<file path="src/rtl/burst_ram_pkg.sv">
// burst_ram_pkg: command codes, widths and one-hot state encodings shared with the cache
package burst_ram_pkg;
  localparam logic BR_CMD_READ = 1'b0;
  localparam logic BR_CMD_WRITE = 1'b1;
  localparam int BR_WORD_BITWIDTH = 64;
  localparam int BR_MASK_BITWIDTH = 8;
  localparam int BR_BURST_COUNT = 4;
  typedef enum logic [7:0] {
    ST_INIT        = 8'h01,
    ST_IDLE        = 8'h02,
    ST_READ_WAIT   = 8'h04,
    ST_READ_BURST  = 8'h08,
    ST_WRITE_BURST = 8'h10
  } br_state_e;
endpackage

</file>
<file path="src/rtl/burst_ram_array.sv">
// burst_ram_array: word array with byte write enables and one registered read port
module burst_ram_array
  import burst_ram_pkg::*;
#(
  parameter int DEPTH_BITWIDTH = 4
) (
  input  logic                        clk,
  input  logic                        rst_n,
  input  logic [DEPTH_BITWIDTH-1:0]   addr,
  input  logic                        we,
  input  logic [BR_MASK_BITWIDTH-1:0] be,
  input  logic [BR_WORD_BITWIDTH-1:0] wdata,
  input  logic                        re,
  output logic [BR_WORD_BITWIDTH-1:0] rdata
);
  logic [BR_WORD_BITWIDTH-1:0] mem [2**DEPTH_BITWIDTH];
  // byte-granular write; contents survive reset
  always_ff @(posedge clk) begin
    if (we)
      for (int k = 0; k < BR_MASK_BITWIDTH; k++)
        if (be[k]) mem[addr][8*k +: 8] <= wdata[8*k +: 8];
  end
  // registered read that holds its value between reads
  always_ff @(posedge clk or negedge rst_n) begin
    if (!rst_n) rdata <= '0;
    else if (re) rdata <= mem[addr];
  end
endmodule

</file>
<file path="src/rtl/burst_ram.sv">
// burst_ram: memory-side responder performing 4-beat read/write bursts with init and read latency
module burst_ram
  import burst_ram_pkg::*;
#(
  parameter int DEPTH_BITWIDTH = 4,
  parameter int BURST_COUNT = BR_BURST_COUNT,
  parameter int CYCLES_BEFORE_DATA_VALID = 6,
  parameter int CYCLES_BEFORE_INITIATED = 10
) (
  input  logic                        clk,
  input  logic                        rst_n,
  input  logic                        cmd,
  input  logic                        cmd_en,
  input  logic [DEPTH_BITWIDTH-1:0]   addr,
  input  logic [BR_WORD_BITWIDTH-1:0] wr_data,
  input  logic [BR_MASK_BITWIDTH-1:0] data_mask,
  output logic [BR_WORD_BITWIDTH-1:0] rd_data,
  output logic                        rd_data_ready,
  output logic                        busy
);
  localparam int BW = $clog2(BURST_COUNT + 1);
  localparam int CW = 16;
  localparam bit FAST = CYCLES_BEFORE_DATA_VALID == 1;
  br_state_e state, state_n;
  logic [CW-1:0] cnt, cnt_n;
  logic [BW-1:0] beat, beat_n;
  logic [DEPTH_BITWIDTH-1:0] base, base_n, word;
  logic we, re, is_wr;
  assign is_wr = cmd == BR_CMD_WRITE;
  // in IDLE the first beat uses the live address; later beats wrap naturally modulo the array size
  assign word = (state == ST_IDLE) ? addr : base + DEPTH_BITWIDTH'(beat);
  // the read data register is loaded one edge before each beat, so ready tracks READ_BURST exactly
  assign rd_data_ready = state == ST_READ_BURST;
  assign busy = state != ST_IDLE;
  // state, counter, beat index and latched burst address
  always_ff @(posedge clk or negedge rst_n) begin
    if (!rst_n) begin
      state <= ST_INIT;
      cnt <= '0;
      beat <= '0;
      base <= '0;
    end else begin
      state <= state_n;
      cnt <= cnt_n;
      beat <= beat_n;
      base <= base_n;
    end
  end
  // next-state and array strobes; beat 0 of a write is taken with the command
  always_comb begin
    state_n = state;
    cnt_n = cnt;
    beat_n = beat;
    base_n = base;
    we = 1'b0;
    re = 1'b0;
    case (state)
      ST_INIT: begin
        state_n = (cnt == CW'(CYCLES_BEFORE_INITIATED - 1)) ? ST_IDLE : ST_INIT;
        cnt_n = (cnt == CW'(CYCLES_BEFORE_INITIATED - 1)) ? '0 : cnt + CW'(1);
      end
      ST_IDLE: begin
        if (cmd_en) begin
          base_n = addr;
          cnt_n = '0;
          beat_n = (is_wr || FAST) ? BW'(1) : '0;
          we = is_wr;
          re = !is_wr && FAST;
          state_n = is_wr ? ST_WRITE_BURST : (FAST ? ST_READ_BURST : ST_READ_WAIT);
        end
      end
      ST_READ_WAIT: begin
        if (cnt == CW'(CYCLES_BEFORE_DATA_VALID - 2)) begin
          re = 1'b1;
          beat_n = BW'(1);
          state_n = ST_READ_BURST;
        end else cnt_n = cnt + CW'(1);
      end
      ST_READ_BURST, ST_WRITE_BURST: begin
        if (beat == BW'(BURST_COUNT)) state_n = ST_IDLE;
        else begin
          re = state == ST_READ_BURST;
          we = state == ST_WRITE_BURST;
          beat_n = beat + BW'(1);
        end
      end
      default: state_n = ST_INIT;
    endcase
  end
  burst_ram_array #(.DEPTH_BITWIDTH(DEPTH_BITWIDTH)) u_array (
    .clk(clk),
    .rst_n(rst_n),
    .addr(word),
    .we(we),
    .be(~data_mask),
    .wdata(wr_data),
    .re(re),
    .rdata(rd_data)
  );
endmodule

</file>
<file path="config.mk">
export PLATFORM = ihp-sg13g2
export DESIGN_NAME = burst_ram
export DESIGN_NICKNAME = d
export VERILOG_FILES = /design/src/rtl/burst_ram_pkg.sv /design/src/rtl/burst_ram_array.sv /design/src/rtl/burst_ram.sv
export SDC_FILE = /design/constraint.sdc
export NUM_CORES = 1
export LEC_CHECK = 0
export BUFFER_PORTS_ARGS = -buffer_cell sg13g2_buf_2
export CAP_MARGIN = 20
export CORE_MARGIN = 22
export CORE_UTILIZATION = 35
export DETAILED_ROUTE_END_ITERATION = 8
export SYNTH_ARGS = -nofsm -noshare
export SYNTH_HDL_FRONTEND = slang
export SYNTH_SLANG_ARGS = --single-unit
</file>
<file path="constraint.sdc">
create_clock -name clk -period 2.3 [get_ports clk]
set_clock_uncertainty 0.05 [all_clocks]
set_input_delay 0.23 -clock clk [delete_from_list [all_inputs] [get_ports clk]]
set_output_delay 0.23 -clock clk [all_outputs]
set_load 0.005 [all_outputs]
</file>
# After elaboration in Yosys (flattened, before gate mapping)
# Memories as Yosys holds them, arrays and structs flattened. A register that Yosys moved wholly into a read port is not among the register bits.
# Index checks and enable logic that the tools add are counted.
[totals]
mem_bits_rw = 1024
n_memories = 1
ff_bits = 31
out_inout_bits = 66
inputBits = 80
elab_cells = 77
[classes]
addsub = 3
reduce_logical = 8
muxes = 46
n_eq_ne = 14
n_bitwise = 1
[mem_list]
columns = ["name", "words", "width", "rd", "rd_clocked_by_memory_dff", "write_ports", "line", "rtl"]
rows = [
  ["u_array.mem", 16, 64, 1, 1, 1, "burst_ram_array.sv:16", "logic [BR_WORD_BITWIDTH-1:0] mem [2**DEPTH_BITWIDTH];"],
]
[ops]
columns = ["op", "n"]
rows = [
  ["$mux 16", 3],
  ["$pmux 16 s3", 1],
  ["$pmux 8 s4", 1],
  ["$mux 1", 29],
  ["$mux 8", 3],
  ["$add 16x1->16 const B", 1],
  ["$eq 16x3->1 const B", 1],
  ["$eq 16x4->1 const B", 1],
  ["$ne 2x2->1 const B", 5],
  ["$mux 3", 3],
  ["$pmux 3 s3", 1],
  ["$eq 8x1->1 const B", 1],
  ["$eq 8x2->1 const B", 1],
  ["$eq 8x3->1 const B", 1],
  ["$eq 8x4->1 const B", 1],
  ["$eq 8x5->1 const B", 1],
  ["$ne 8x2->1 const B", 1],
  ["$not 8->8", 1],
  ["$reduce_and 3->1", 2],
  ["$reduce_bool 3->1", 2],
  ["$mux 5", 1],
  ["$add 4x3->4", 1],
  ["$mux 4", 1],
  ["$pmux 1 s2", 2],
  ["7 further kinds", 7],
]

# Logic depth before layout (Yosys ltp)
# Gate-level depths: netlist (run 1).
[depth]
ltp_word = 5
depth_mapped = 15
ltp_nobuf = 9

# Cells and area by module
# A second synthesis (run 1) with hierarchy kept.
[hier_totals]
cells_unflattened = 3701
area_unflattened_um2 = 96989.3
[modules_own_cells]
columns = ["module", "instances", "cells_each", "seq_area_each_um2", "area_per_inst_um2"]
rows = [
  ["burst_ram_array", 1, 3469, 53299.8, 93483.9],
  ["burst_ram", 1, 232, 1371.7, 3505.3],
]

# Worst setup path after synthesis (run 1)
# No wires, ideal clock.
[synth_path]
kind = "register to register"
start = "reg cnt[1]"
end = "reg cnt[15]"
arrival_ns = 1.615
period_less_slack_ns = 1.783
setup_ns = 0.118
t_required_ns = 2.132
n_path_buf = 5
slack_ns = 0.517
path_stages_with_launch = 14
cell_sequence = "dfrbpq_1 buf_16 and4_1 buf_8 and4_1 buf_8 and3_2 buf_8 and4_1 buf_8 nand4_1 nor2_2 xnor2_1 nor2_1"
[synth_between]
elab_chain_cells = 3
word_cells_on_any_way = 8
cone_classes = "add/sub: 1; eq/ne: 3; mux: 3; reduce/logical: 1"
[synth_lines]
columns = ["element", "line", "rtl"]
rows = [
  ["start, declared", "burst_ram.sv:25", "logic [CW-1:0] cnt, cnt_n;"],
  ["start signal, assigned", "burst_ram.sv:44", "cnt <= cnt_n;"],
  ["$add 16x1->16, or another cell as far along", "burst_ram.sv:60, burst_ram.sv:77", ""],
  ["$mux 16, or another cell as far along", "burst_ram.sv:73", "if (cnt == CW'(CYCLES_BEFORE_DATA_VALID - 2)) begin"],
  ["$pmux 16 s3 or $reduce_and 3->1 (tied branches)", "n/a", ""],
]
# Parallel ways exist; a longest one is shown, timed or not. The select of a mux whose other input is x is not followed.
# A chain may end at the register's enable or synchronous reset.

# Final worst setup path (run 1)
[layout_path]
start = "reg beat[0]"
end = "reg u_array.rdata[5] (read register of u_array.mem)"
[layout_between]
elab_chain_cells = 3
word_cells_on_any_way = 5
cone_classes = "add/sub: 1; eq/ne: 1; mux: 3"
[layout_lines]
columns = ["element", "line", "rtl"]
rows = [
  ["start, declared", "burst_ram.sv:26", "logic [BW-1:0] beat, beat_n;"],
  ["start signal, assigned", "burst_ram.sv:45", "beat <= beat_n;"],
  ["parallel branches: the longest is 3 deep, another holds $add 4x3->4", "n/a", ""],
  ["end, declared", "burst_ram_array.sv:14", "output logic [BR_WORD_BITWIDTH-1:0] rdata"],
]
# Several ways; the timed one is not identified.

==> run summary, run 1 <==
Peak VDD IR: 0.01636 V
Syn-to-layout area delta: 18.33%
Hold Path Stages: 3
Sequential fraction of the synthesis area: 56.73%
Die Y: 568.8 um
Leak Pwr: 10810 nW
Tap Cells: 0
CTS root buffer: buf_16
DP HPWL: 133000 um
Pin count of the biggest net entering global routing: 17
Die extent in x: 568.8 um
Synth unique cells: 37
Residual DRC: 0
Final #Nets: 5116
Endpoints failing hold: 0
Worst Setup Start Kind: flip-flop
Share of cells above drive strength 1: 12.09%
Hold crit path type: input pin to flip-flop
RR Startpoint: beat[0]$_DFFE_PN0P_
Vias: 30130
Flop2flop setup slack: 0.08 ns
Total GRT Usage: 7.158%
Final Max Tran Viols: 0
CTS tree: built
Vias per std cell: 5.969
Max_cap viols: 0
First-pass GRT wire length: 266200 um
DRT antenna net count: 0
Post-Layout Cell Count: 5048
Initial DRC count: 1186
Synth Cell Area: 96380 um^2
Total grt overflow: 0
Core area: 273700 um^2
CTS buffer count: 189
Largest buffer count on any clock path: 4
Final setup fails: 0
H-tree levels: 5
FF-to-FF path depth: 10
Yosys warns: 1
Slew HR: 73.92%
Mapped Cells: 3507
Slew @ Worst Pin: 0.6540 ns
Failing checks: fanout limit
Die ar.: 323500 um^2
Flop and latch count out of synthesis: 1116
Type of the worst setup path: flip-flop to flip-flop
Critical path peak fanout: 8
# rows: 138
Clock Latency Late Sink: 0.43 ns
Hold Startpoint: wr_data[21]
Vias in the first global route: 33550
Final WL: 180800 um
Commonest non-fill, non-tap cell in the layout: dfrbpq_1
# IOs: 146
Crit path time final: 2.216 ns
Final Power: 0.04557 W
Port bufs: 145
Pins over their fanout limit: 1
Crit. End Element: flip-flop
Fmax: 451.3 MHz
Initial antenna violation count: 5
Power density cells: 399.6 nW/um^2
Status: finished, violations left
Avg WL per Cell: 35.82 um
Clock tree sinks: 1116
Synth Flop Type: dfrbpq_1
Commonest non-fill, non-tap cells in the layout: 1116 x dfrbpq_1, 1092 x mux2_1, 1024 x tiehi
Hold endpoint: u_array.mem[14][21]$_DFFE_PP_
Final cycle utilization of the critical path: 96.34%
Dpl cells: 4762
Reg clk slew, reported paths: 0.02 ns
Routability cong.: 0.4694
Starting density of the core: 35.22%
Data arrival, critical path: 2.47 ns
TritonRoute pass-1 iters: 5
Syn avg cell area: 27.48 um^2
FF-to-FF End: u_array.rdata[5]$_DFFE_PN0P_
Critical Path RT: 2.56 ns
sequential cells by signal (all words and copies together) (netlist names):
signal	cells
beat	3
u_array.rdata	64
base	4
cnt	16
state	5
u_array.mem	1024
kinds of logic (layout without fill, tap and decap cells):
kind of cell,count (synthesis),after routing,synth area share [%]
AOI/OAI and AO/OA,117,117,1.233
xor gates and xnor gates,14,14,0.2109
buffers and inverters,455,972,6.642
DFF,1116,1116,56.73
muxes,1348,1348,30.68
other,1,1025,0.007530
and+or+nand+nor,456,456,4.501
worst max-delay path by stage:
stage	start	endpoint	slack [ns]	cells past startpoint
after floorplan	cnt[1]$_DFFE_PN0P_	cnt[15]$_DFFE_PN0P_	0.52	13
after global placement	state[3]$_DFFE_PN0P_	u_array.mem[3][22]$_DFFE_PP_	0.007	9
after detailed placement	state[3]$_DFFE_PN0P_	u_array.mem[3][20]$_DFFE_PP_	0.0005	9
after CTS	state[3]$_DFFE_PN0P_	u_array.mem[3][17]$_DFFE_PP_	0.0002	9
after global routing	beat[0]$_DFFE_PN0P_	u_array.rdata[36]$_DFFE_PN0P_	-0.02	11
final	beat[0]$_DFFE_PN0P_	u_array.rdata[5]$_DFFE_PN0P_	0.08	10
metrics by stage:
stage	util [%]	setup TNS [ns]	area, um^2	hold WS (ns)	worst slack (ns)
floorplan	-	0	103800	0.2321	0.5167
global placement	37.85	0	103600	0.2539	0.006809
detailed placement	37.85	0	103600	0.2581	0.0005185
CTS	41.60	0	113800	0.003261	0.0001772
global route	41.67	-0.05464	114000	0.03591	-0.02305
finish	41.67	0	114000	0.1166	0.08416
metal layers:
metal	up-vias	track usage [%]	wire, um	share of wire (%)
Metal2	13890	16.24	92180	51
Metal4	8	0.06906	2020	1.1
Metal1	15950	-	-	-
Metal5	-	0	57	0.032
Metal3	289	12.62	86550	48
power breakdown:
group / internal (W) / total, W / switching (W)
combinational: 0.000136 / 0.000569 / 0.000433
clock: 0.0127 / 0.0188 / 0.00609
sequential: 0.0262 / 0.0262 / 0
timing repair:
action,in CTS,in global routing
endpoints found under the hold margin,182,0
endpoints found under the setup margin,6,450
setup buffers,1,16
hold buffers,68,0
gates resized for setup,0,21
pin swaps,3,12
Yosys cell counts (all sizes together), types with 8 or more instances:
cell type | n | share of area (%)
nand3 | 140 | 1.3
dfrbpq | 1116 | 57
mux2 | 1092 | 21
o21ai | 44 | 0.41
buf | 444 | 6.6
a21oi | 14 | 0.14
inv | 11 | 0.068
nor2 | 183 | 1.5
xor2 | 8 | 0.12
mux4 | 256 | 10
a22oi | 53 | 0.60
nand2 | 48 | 0.37
nor4 | 40 | 0.87
layout make-up:
type | instances | area (um^2)
repair buffers | 759 | 7437
tie cells | 1024 | 7432
clock inverters | 1 | 10.89
diodes | 1 | 5.443
inverters | 11 | 65.32
fillers | 15520 | 159600
clock buffers | 201 | 9117
flip-flops and latches | 1116 | 54670
multi-input cells | 1935 | 35300
critical path, cell delays in order (launching register included):
cell and delay, ns:
dfrbpq_1 0.22, buf_1 0.16, xnor2_1 0.20, nand2_1 0.17, o21ai_1 0.16, buf_8 0.17, buf_1 0.34, mux4_1 0.34
mux2_1 0.13, nor2_1 0.09, nor4_2 0.06
Power figures use the tool's default switching activity.
==> inputs of run 2 (changes only) <==
Settings changed: CORE_ASPECT_RATIO set to 1.4, CTS_CLUSTER_DIAMETER set to 40.
==> run 2 against run 1 <==
Net effect: the run still ends with fanout limit unresolved; maximum frequency rose by 0.34%; critical path depth rose by 2; utilization rose by 1.4 points; hold slack improved by 0.0096 ns; worst setup slack improved by 0.0076 ns; first-iteration DRC count rose by 20%; die area rose by 0.20%; total power rose by 12%; register-to-register slack barely moved; critical endpoint is now u_array.mem[8][5]$_DFFE_PP_; highest routed layer unchanged.
==> run summary, run 2 (synthesized netlist as in run 1, its figures left out) <==
Status: finished, violations left
Failing checks: fanout limit
Core area: 274600 um^2 (+0.36%)
CP dominant cell by count: buf_1
CP bufs+invs: 5 (+2)
Type of the worst setup path: flip-flop to flip-flop
Leak Pwr: 10680 nW (-1.2%)
Dpl cell area: 103500 um^2 (about the same)
First-pass GRT wire length: 272000 um (+2.2%)
Vias per std cell: 5.928 (-0.69%)
Endpoints failing hold: 0 (unchanged)
Syn-to-layout area delta: 22.69%
Routability cong.: 0.4759 (+1.4%)
Max incr delay on CP: 0.26 ns (-0.08 ns)
Worst path depth: 12 (+2)
Final cycle utilization of the critical path: 96.01% (-0.33 points)
Final Instance Area: 118300 um^2 (+3.7%)
Total GRT Usage: 7.313% (+0.16 points)
Worst-path cell chain: a22oi_1 > o21ai_1 > o21ai_1 > xor2_1 > buf_1 > o21ai_1 > buf_1 > buf_2 > buf_1 > nand3_1 > buf_1 > mux2_1
Max_cap viols: 0 (unchanged)
Total negative setup slack: 0 ns (unchanged)
Crit path time final: 2.208 ns (-0.007560 ns)
Slew @ Worst Pin: 0.6575 ns (+0.003471 ns)
Share of cells above drive strength 1: 14.65% (+2.6 points)
Critical Path RT: 2.55 ns (about the same)
Total grt overflow: 0 (unchanged)
Starting density of the core: 35.09% (-0.13 points)
Flip-flop count of the largest register, all copies and words added: 1024 (unchanged)
Pins over their fanout limit: 2 (+1)
Power density cells: 430.0 nW/um^2 (+7.6%)
FF-to-FF path depth: 12 (+2)
Reg with most FFs: u_array.mem
Commonest non-fill, non-tap cells in the layout: 1116 x dfrbpq_1, 1092 x mux2_1, 1024 x tiehi
Reg clk slew, reported paths: 0.02 ns (about the same)
Final Max Tran Viols: 0 (unchanged)
# rows: 164 (+19%)
Initial antenna violation count: 4 (-1)
Metal4 GRT Util: 0.06490% (-0.0042 points)
Avg WL per Cell: 35.40 um (-1.2%)
Critical path peak fanout: 8 (unchanged)
H-tree levels: 5 (unchanged)
Initial DRC count: 1419 (+20%)
Crit path max-delay family: buffers and inverters
Fin util: 43.06% (+1.4 points)
Multi-input logic area: 35300 um^2 (unchanged)
Final WL: 186300 um (+3.0%)
Grt Metal2 use: 18.40% (+2.2 points)
Tap Cells: 0 (unchanged)
Final setup fails: 0 (unchanged)
Worst path slowest cell: dfrbpq_1
Most Crowded Layer GR: Metal2
# IOs: 146 (unchanged)
Vias in the first global route: 33810 (+0.76%)
Register area: 54670 um^2 (unchanged)
CTS root buffer: buf_16
Worst Setup Start Kind: flip-flop
Pin count of the biggest net entering global routing: 17 (unchanged)
Commonest non-fill, non-tap cell in the layout: dfrbpq_1
Port bufs: 145 (unchanged)
Clock Latency Late Sink: 0.44 ns (about the same)
DR WL Metal3: 78870 um (-8.9%)
Largest buffer count on any clock path: 4 (unchanged)
Metal3 Use GR: 11.42% (-1.2 points)
Biggest regs: u_array.mem (1024), u_array.rdata (64), cnt (16)
Crit. End Element: flip-flop
DRT antenna net count: 0 (unchanged)
Vias: 31190 (+3.5%)
Clock tree sinks: 1116 (unchanged)
Hold Path Stages: 4 (+1)
Die ar.: 324100 um^2 (+0.20%)
Data arrival, critical path: 2.46 ns (about the same)
Routed length on Metal2: 104500 um (+13%)
# fillers: 15470 (-0.35%)
CTS tree: built
Die Y: 664.9 um (+17%)
CTS buffer count: 230 (+22%)
Fmax: 452.8 MHz (+0.34%)
Final #Nets: 5205 (+1.7%)
Die extent in x: 487.5 um (-14%)
Residual DRC: 0 (unchanged)
DP HPWL: 139200 um (+4.6%)
Metal4 WL post-DR: 2869 um (+42%)
TritonRoute pass-1 iters: 4 (-1)
Peak VDD IR: 0.005548 V (-66%)
Slew HR: 73.78% (-0.14 points)
Hold crit path type: input pin to flip-flop
## run 2: tightest hold or removal path: cells and delay by family
kind                   cells  cell delay [ns]
buffers and inverters      1             0.06
AND/OR/NAND/NOR            2             0.14
multiplexers               1             0.11
## run 2: worst paths after layout
kind,startpoint,endpoint,slack (ns)
min in group asynchronous,rst_n,u_array.rdata[18]$_DFFE_PN0P_,0.32
min,data_mask[0],u_array.mem[13][3]$_DFFE_PP_,0.13
min reg2reg,u_array.mem[15][37]$_DFFE_PP_,u_array.mem[15][37]$_DFFE_PP_,0.26
max reg2reg,beat[1]$_DFFE_PN0P_,u_array.mem[8][5]$_DFFE_PP_,0.09
max in group asynchronous,rst_n,base[3]$_DFFE_PN0P_,1.33
max,beat[1]$_DFFE_PN0P_,u_array.mem[8][5]$_DFFE_PP_,0.09
## run 2: final cells by class
cell class                      instances  area share (%)
Clock inverter                         88          0.5386
Tie cell                             1024           6.285
Antenna cell                            6         0.02762
Multi-Input combinational cell       1935           29.85
Sequential cell                      1116           46.23
Timing Repair Buffer                  807           6.846
Inverter                               11         0.05524
Clock buffer                          274           10.16
## run 2: timing repair
| action | in CTS | in global routing |
|---|---|---|
| endpoints found under the hold margin | 213 | 51 |
| hold buffers | 60 | 5 |
| pin swaps | 4 | 21 |
| setup endpoints to repair | 66 | 447 |
| resized for setup | 1 | 24 |
| setup buffers | 13 | 59 |
## run 2: per-layer routing
layer / up-vias / share of wire (%)
Metal5: - / 0.027
Metal4: 6 / 1.5
Metal3: 430 / 42
Metal2: 14460 / 56
Metal1: 16290 / -
## run 2: stage by stage
stage          cells  setup WS [ns]  hold WS, ns  total power [W]
4_1_cts         5191       0.007341     0.002763          0.05096
3_5_place_dp    4756       -0.06225       0.2581          0.02686
2_1_floorplan   4530         0.5167       0.2321          0.02670
6_report        5261        0.09172       0.1262          0.05084
3_3_place_gp    4756       -0.07260       0.2488          0.02686
5_1_grt         5255       -0.02417      0.01314          0.05184
## run 2: where the power goes
| group | switching (W) | internal, W |
|---|---|---|
| Sequential | 0 | 0.0262 |
| Combinational | 0.000433 | 0.000133 |
| Clock | 0.00719 | 0.0169 |
| Total | 0.00762 | 0.0432 |
==> inputs of run 3 (changes only) <==
Settings changed: CORE_MARGIN 22 to not set, PLACE_DENSITY set to 0.58.
==> run 3 against run 2 <==
Net effect: the run still ends with fanout limit unresolved; total power is 1.9% higher; utilization up 0.42 points; clock power increased by 4%; sequential cell count stayed put; clock-buffer cell count rose by 19; final cell count down 0.23%; critical path type unchanged; die area fell by 3.2%; sequential share of layout area is 0.17 points lower; maximum frequency increased by 1.6%; via count fell by 2.1%; critical endpoint is now u_array.mem[2][26]$_DFFE_PP_; register-to-register slack improved by 0.03 ns.
==> run summary, run 3 (synthesized netlist as in run 1, its figures left out) <==
Status: finished, violations left
Failing checks: fanout limit
RR Startpoint: beat[1]$_DFFE_PN0P_
Most Crowded Layer GR: Metal2
Reg with most FFs: u_array.mem
Gate power share: 1.1% (about the same)
DRT antenna net count: 0 (unchanged)
Worst Setup Start Kind: flip-flop
Slew @ Worst Pin: 0.6155 ns (-0.04200 ns)
# fillers: 15380 (-0.54%)
Pin count of the biggest net entering global routing: 17 (unchanged)
Die Y: 655.9 um (-1.4%)
DP HPWL: 136500 um (-1.9%)
Final Max Tran Viols: 0 (unchanged)
CTS root buffer: buf_16
Core area: 273000 um^2 (-0.61%)
Metal4 GRT Util: 0.1255% (+0.061 points)
Die extent in x: 478.5 um (-1.8%)
FF-to-FF path depth: 11 (-1)
Share of cells above drive strength 1: 15.39% (+0.74 points)
Initial antenna violation count: 2 (-2)
Critical Path RT: 2.57 ns (+0.02 ns)
Peak VDD IR: 0.009964 V (+80%)
RSZ-0062 raised after global routing: no
Reg clk slew, reported paths: 0.02 ns (about the same)
Port bufs: 145 (unchanged)
CTS buffer count: 244 (+6.1%)
P_sw: 0.007807 W (+2.4%)
Data arrival, critical path: 2.44 ns (-0.02 ns)
Int Pwr: 0.04397 W (+1.8%)
Die ar.: 313800 um^2 (-3.2%)
Hold Startpoint: wr_data[17]
Final setup margin: 0.1258 ns (+0.03404 ns)
Total grt overflow: 0 (unchanged)
Worst path slowest cell: buf_1
Max incr delay on CP: 0.28 ns (+0.02 ns)
Vias in the first global route: 33950 (+0.43%)
Hold Path Stages: 3 (-1)
Type of the worst setup path: flip-flop to flip-flop
Final Instance Area: 118700 um^2 (+0.37%)
Endpoints failing hold: 0 (unchanged)
Metal4 WL post-DR: 1863 um (-35%)
Largest buffer count on any clock path: 4 (unchanged)
Starting density of the core: 35.31% (+0.22 points)
Metal3 Use GR: 12.02% (+0.60 points)
H-tree levels: 5 (unchanged)
Commonest non-fill, non-tap cell in the layout: dfrbpq_1
DR WL Metal3: 79720 um (+1.1%)
Final #Nets: 5191 (-0.27%)
TritonRoute pass-1 iters: 4 (unchanged)
CP dominant cell by count: o21ai_1
Syn-to-layout area delta: 23.14%
Pins over their fanout limit: 1 (-1)
Final setup fails: 0 (unchanged)
Power density cells: 436.4 nW/um^2 (+1.5%)
Final cycle utilization of the critical path: 94.53% (-1.5 points)
DP Worst Slack: 0.01398 ns (+0.07622 ns)
Hold endpoint: u_array.mem[15][17]$_DFFE_PP_
Multi-input logic area: 35300 um^2 (about the same)
Crit path time final: 2.174 ns (-0.03404 ns)
Hold crit path type: input pin to flip-flop
Tap Cells: 0 (unchanged)
Routability cong.: 0.4625 (-2.8%)
Residual DRC: 0 (unchanged)
Register area: 54670 um^2 (unchanged)
Biggest regs: u_array.mem (1024), u_array.rdata (64), cnt (16)
# IOs: 146 (unchanged)
First-pass GRT wire length: 271300 um (-0.26%)
Routed length on Metal2: 102100 um (-2.3%)
Flip-flop count of the largest register, all copies and words added: 1024 (unchanged)
Slew HR: 75.45% (+1.7 points)
CTS tree: built
Total GRT Usage: 7.506% (+0.19 points)
# rows: 163 (-0.61%)
Clock Latency Late Sink: 0.44 ns (about the same)
Dpl cell area: 104200 um^2 (+0.62%)
Critical path peak fanout: 8 (unchanged)
Final WL: 183700 um (-1.4%)
Avg WL per Cell: 34.99 um (-1.2%)
Fin util: 43.48% (+0.42 points)
FF-to-FF End: u_array.mem[2][26]$_DFFE_PP_
Total negative setup slack: 0 ns (unchanged)
Sequential Power Share: 50.6% (-0.9 points)
Grt Metal2 use: 18.40% (about the same)
Sw frac: 15.08% (+0.086 points)
Commonest non-fill, non-tap cells in the layout: 1116 x dfrbpq_1, 1092 x mux2_1, 1024 x tiehi
Vias per std cell: 5.819 (-1.8%)
Flop2flop setup slack: 0.13 ns (+0.03 ns)
Worst-path cell chain: a22oi_1 > o21ai_1 > o21ai_1 > xnor2_1 > o21ai_1 > buf_2 > buf_4 > buf_1 > nand3_1 > buf_1 > mux2_1
Leak Pwr: 10560 nW (-1.1%)
Vias: 30540 (-2.1%)
Initial DRC count: 1129 (-20%)
Clock Power Share: 48.3% (+0.9 points)
Crit. End Element: flip-flop
Ant. Diodes: 0 (-6)
Clock tree sinks: 1116 (unchanged)
Fmax: 459.9 MHz (+1.6%)
Max_cap viols: 0 (unchanged)
==> run 3: worst max path at each step <==
stage / start / to / cells after the start
after detailed placement: beat[1]$_DFFE_PN0P_ / u_array.mem[0][46]$_DFFE_PP_ / 11
after CTS: beat[1]$_DFFE_PN0P_ / u_array.mem[0][44]$_DFFE_PP_ / 11
after global routing: state[1]$_DFFE_PN0P_ / u_array.mem[7][62]$_DFFE_PP_ / 11
final: beat[1]$_DFFE_PN0P_ / u_array.mem[2][26]$_DFFE_PP_ / 11
after floorplan: cnt[1]$_DFFE_PN0P_ / cnt[15]$_DFFE_PN0P_ / 13
after global placement: state[1]$_DFFE_PN0P_ / u_array.mem[7][57]$_DFFE_PP_ / 11
==> run 3: power groups by stage <==
| stage | logic, W | clock network (W) | registers, W |
|---|---|---|---|
| final | 0.000562 | 0.0250 | 0.0262 |
| after global routing | 0.000646 | 0.0261 | 0.0262 |
| after CTS | 0.000540 | 0.0252 | 0.0262 |
| after detailed placement | 0.000464 | 0 | 0.0264 |
| after global placement | 0.000464 | 0 | 0.0264 |
| after floorplan | 0.000299 | 0 | 0.0264 |
==> run 3: final cells by class <==
| class | instances | share of cell area (%) |
|---|---|---|
| tie | 1024 | 6.262 |
| sequential | 1116 | 46.06 |
| timing repair buffer | 779 | 6.711 |
| clock inverter | 91 | 0.5901 |
| inverter | 11 | 0.05504 |
| clock buffer | 293 | 10.57 |
| multi-input combinational | 1935 | 29.74 |
==> run 3: through the flow <==
stage	total power (W)	hold slack, ns	std cells
floorplan	0.02670	0.2321	4530
global placement	0.02686	0.2488	4789
detailed placement	0.02686	0.2593	4789
CTS	0.05197	0.007905	5238
global route	0.05291	0.01269	5249
finish	0.05179	0.1273	5249
==> run 3: critical path, delay by kind of cell (launching register included) <==
kind | cells | cell delay [ns]
XOR/XNOR | 1 | 0.17
AO/OA/AOI/OAI | 4 | 0.50
multiplexers | 1 | 0.18
buffers and inverters | 4 | 0.74
AND/OR/NAND/NOR | 1 | 0.16
flip-flops | 1 | 0.26
==> run 3: repair_timing <==
| item | CTS | global route |
|---|---|---|
| resized for setup | 0 | 15 |
| endpoints found under the hold margin | 245 | 25 |
| setup buffers | 0 | 8 |
| setup endpoints to repair | 0 | 333 |
| hold buffers | 65 | 3 |
==> run 3: per-layer routing <==
| metal | up-vias | part of all wire, % |
|---|---|---|
| Metal4 | 4 | 1.0 |
| Metal3 | 231 | 43 |
| Metal1 | 16270 | - |
| Metal5 | - | 0.0087 |
| Metal2 | 14040 | 56 |
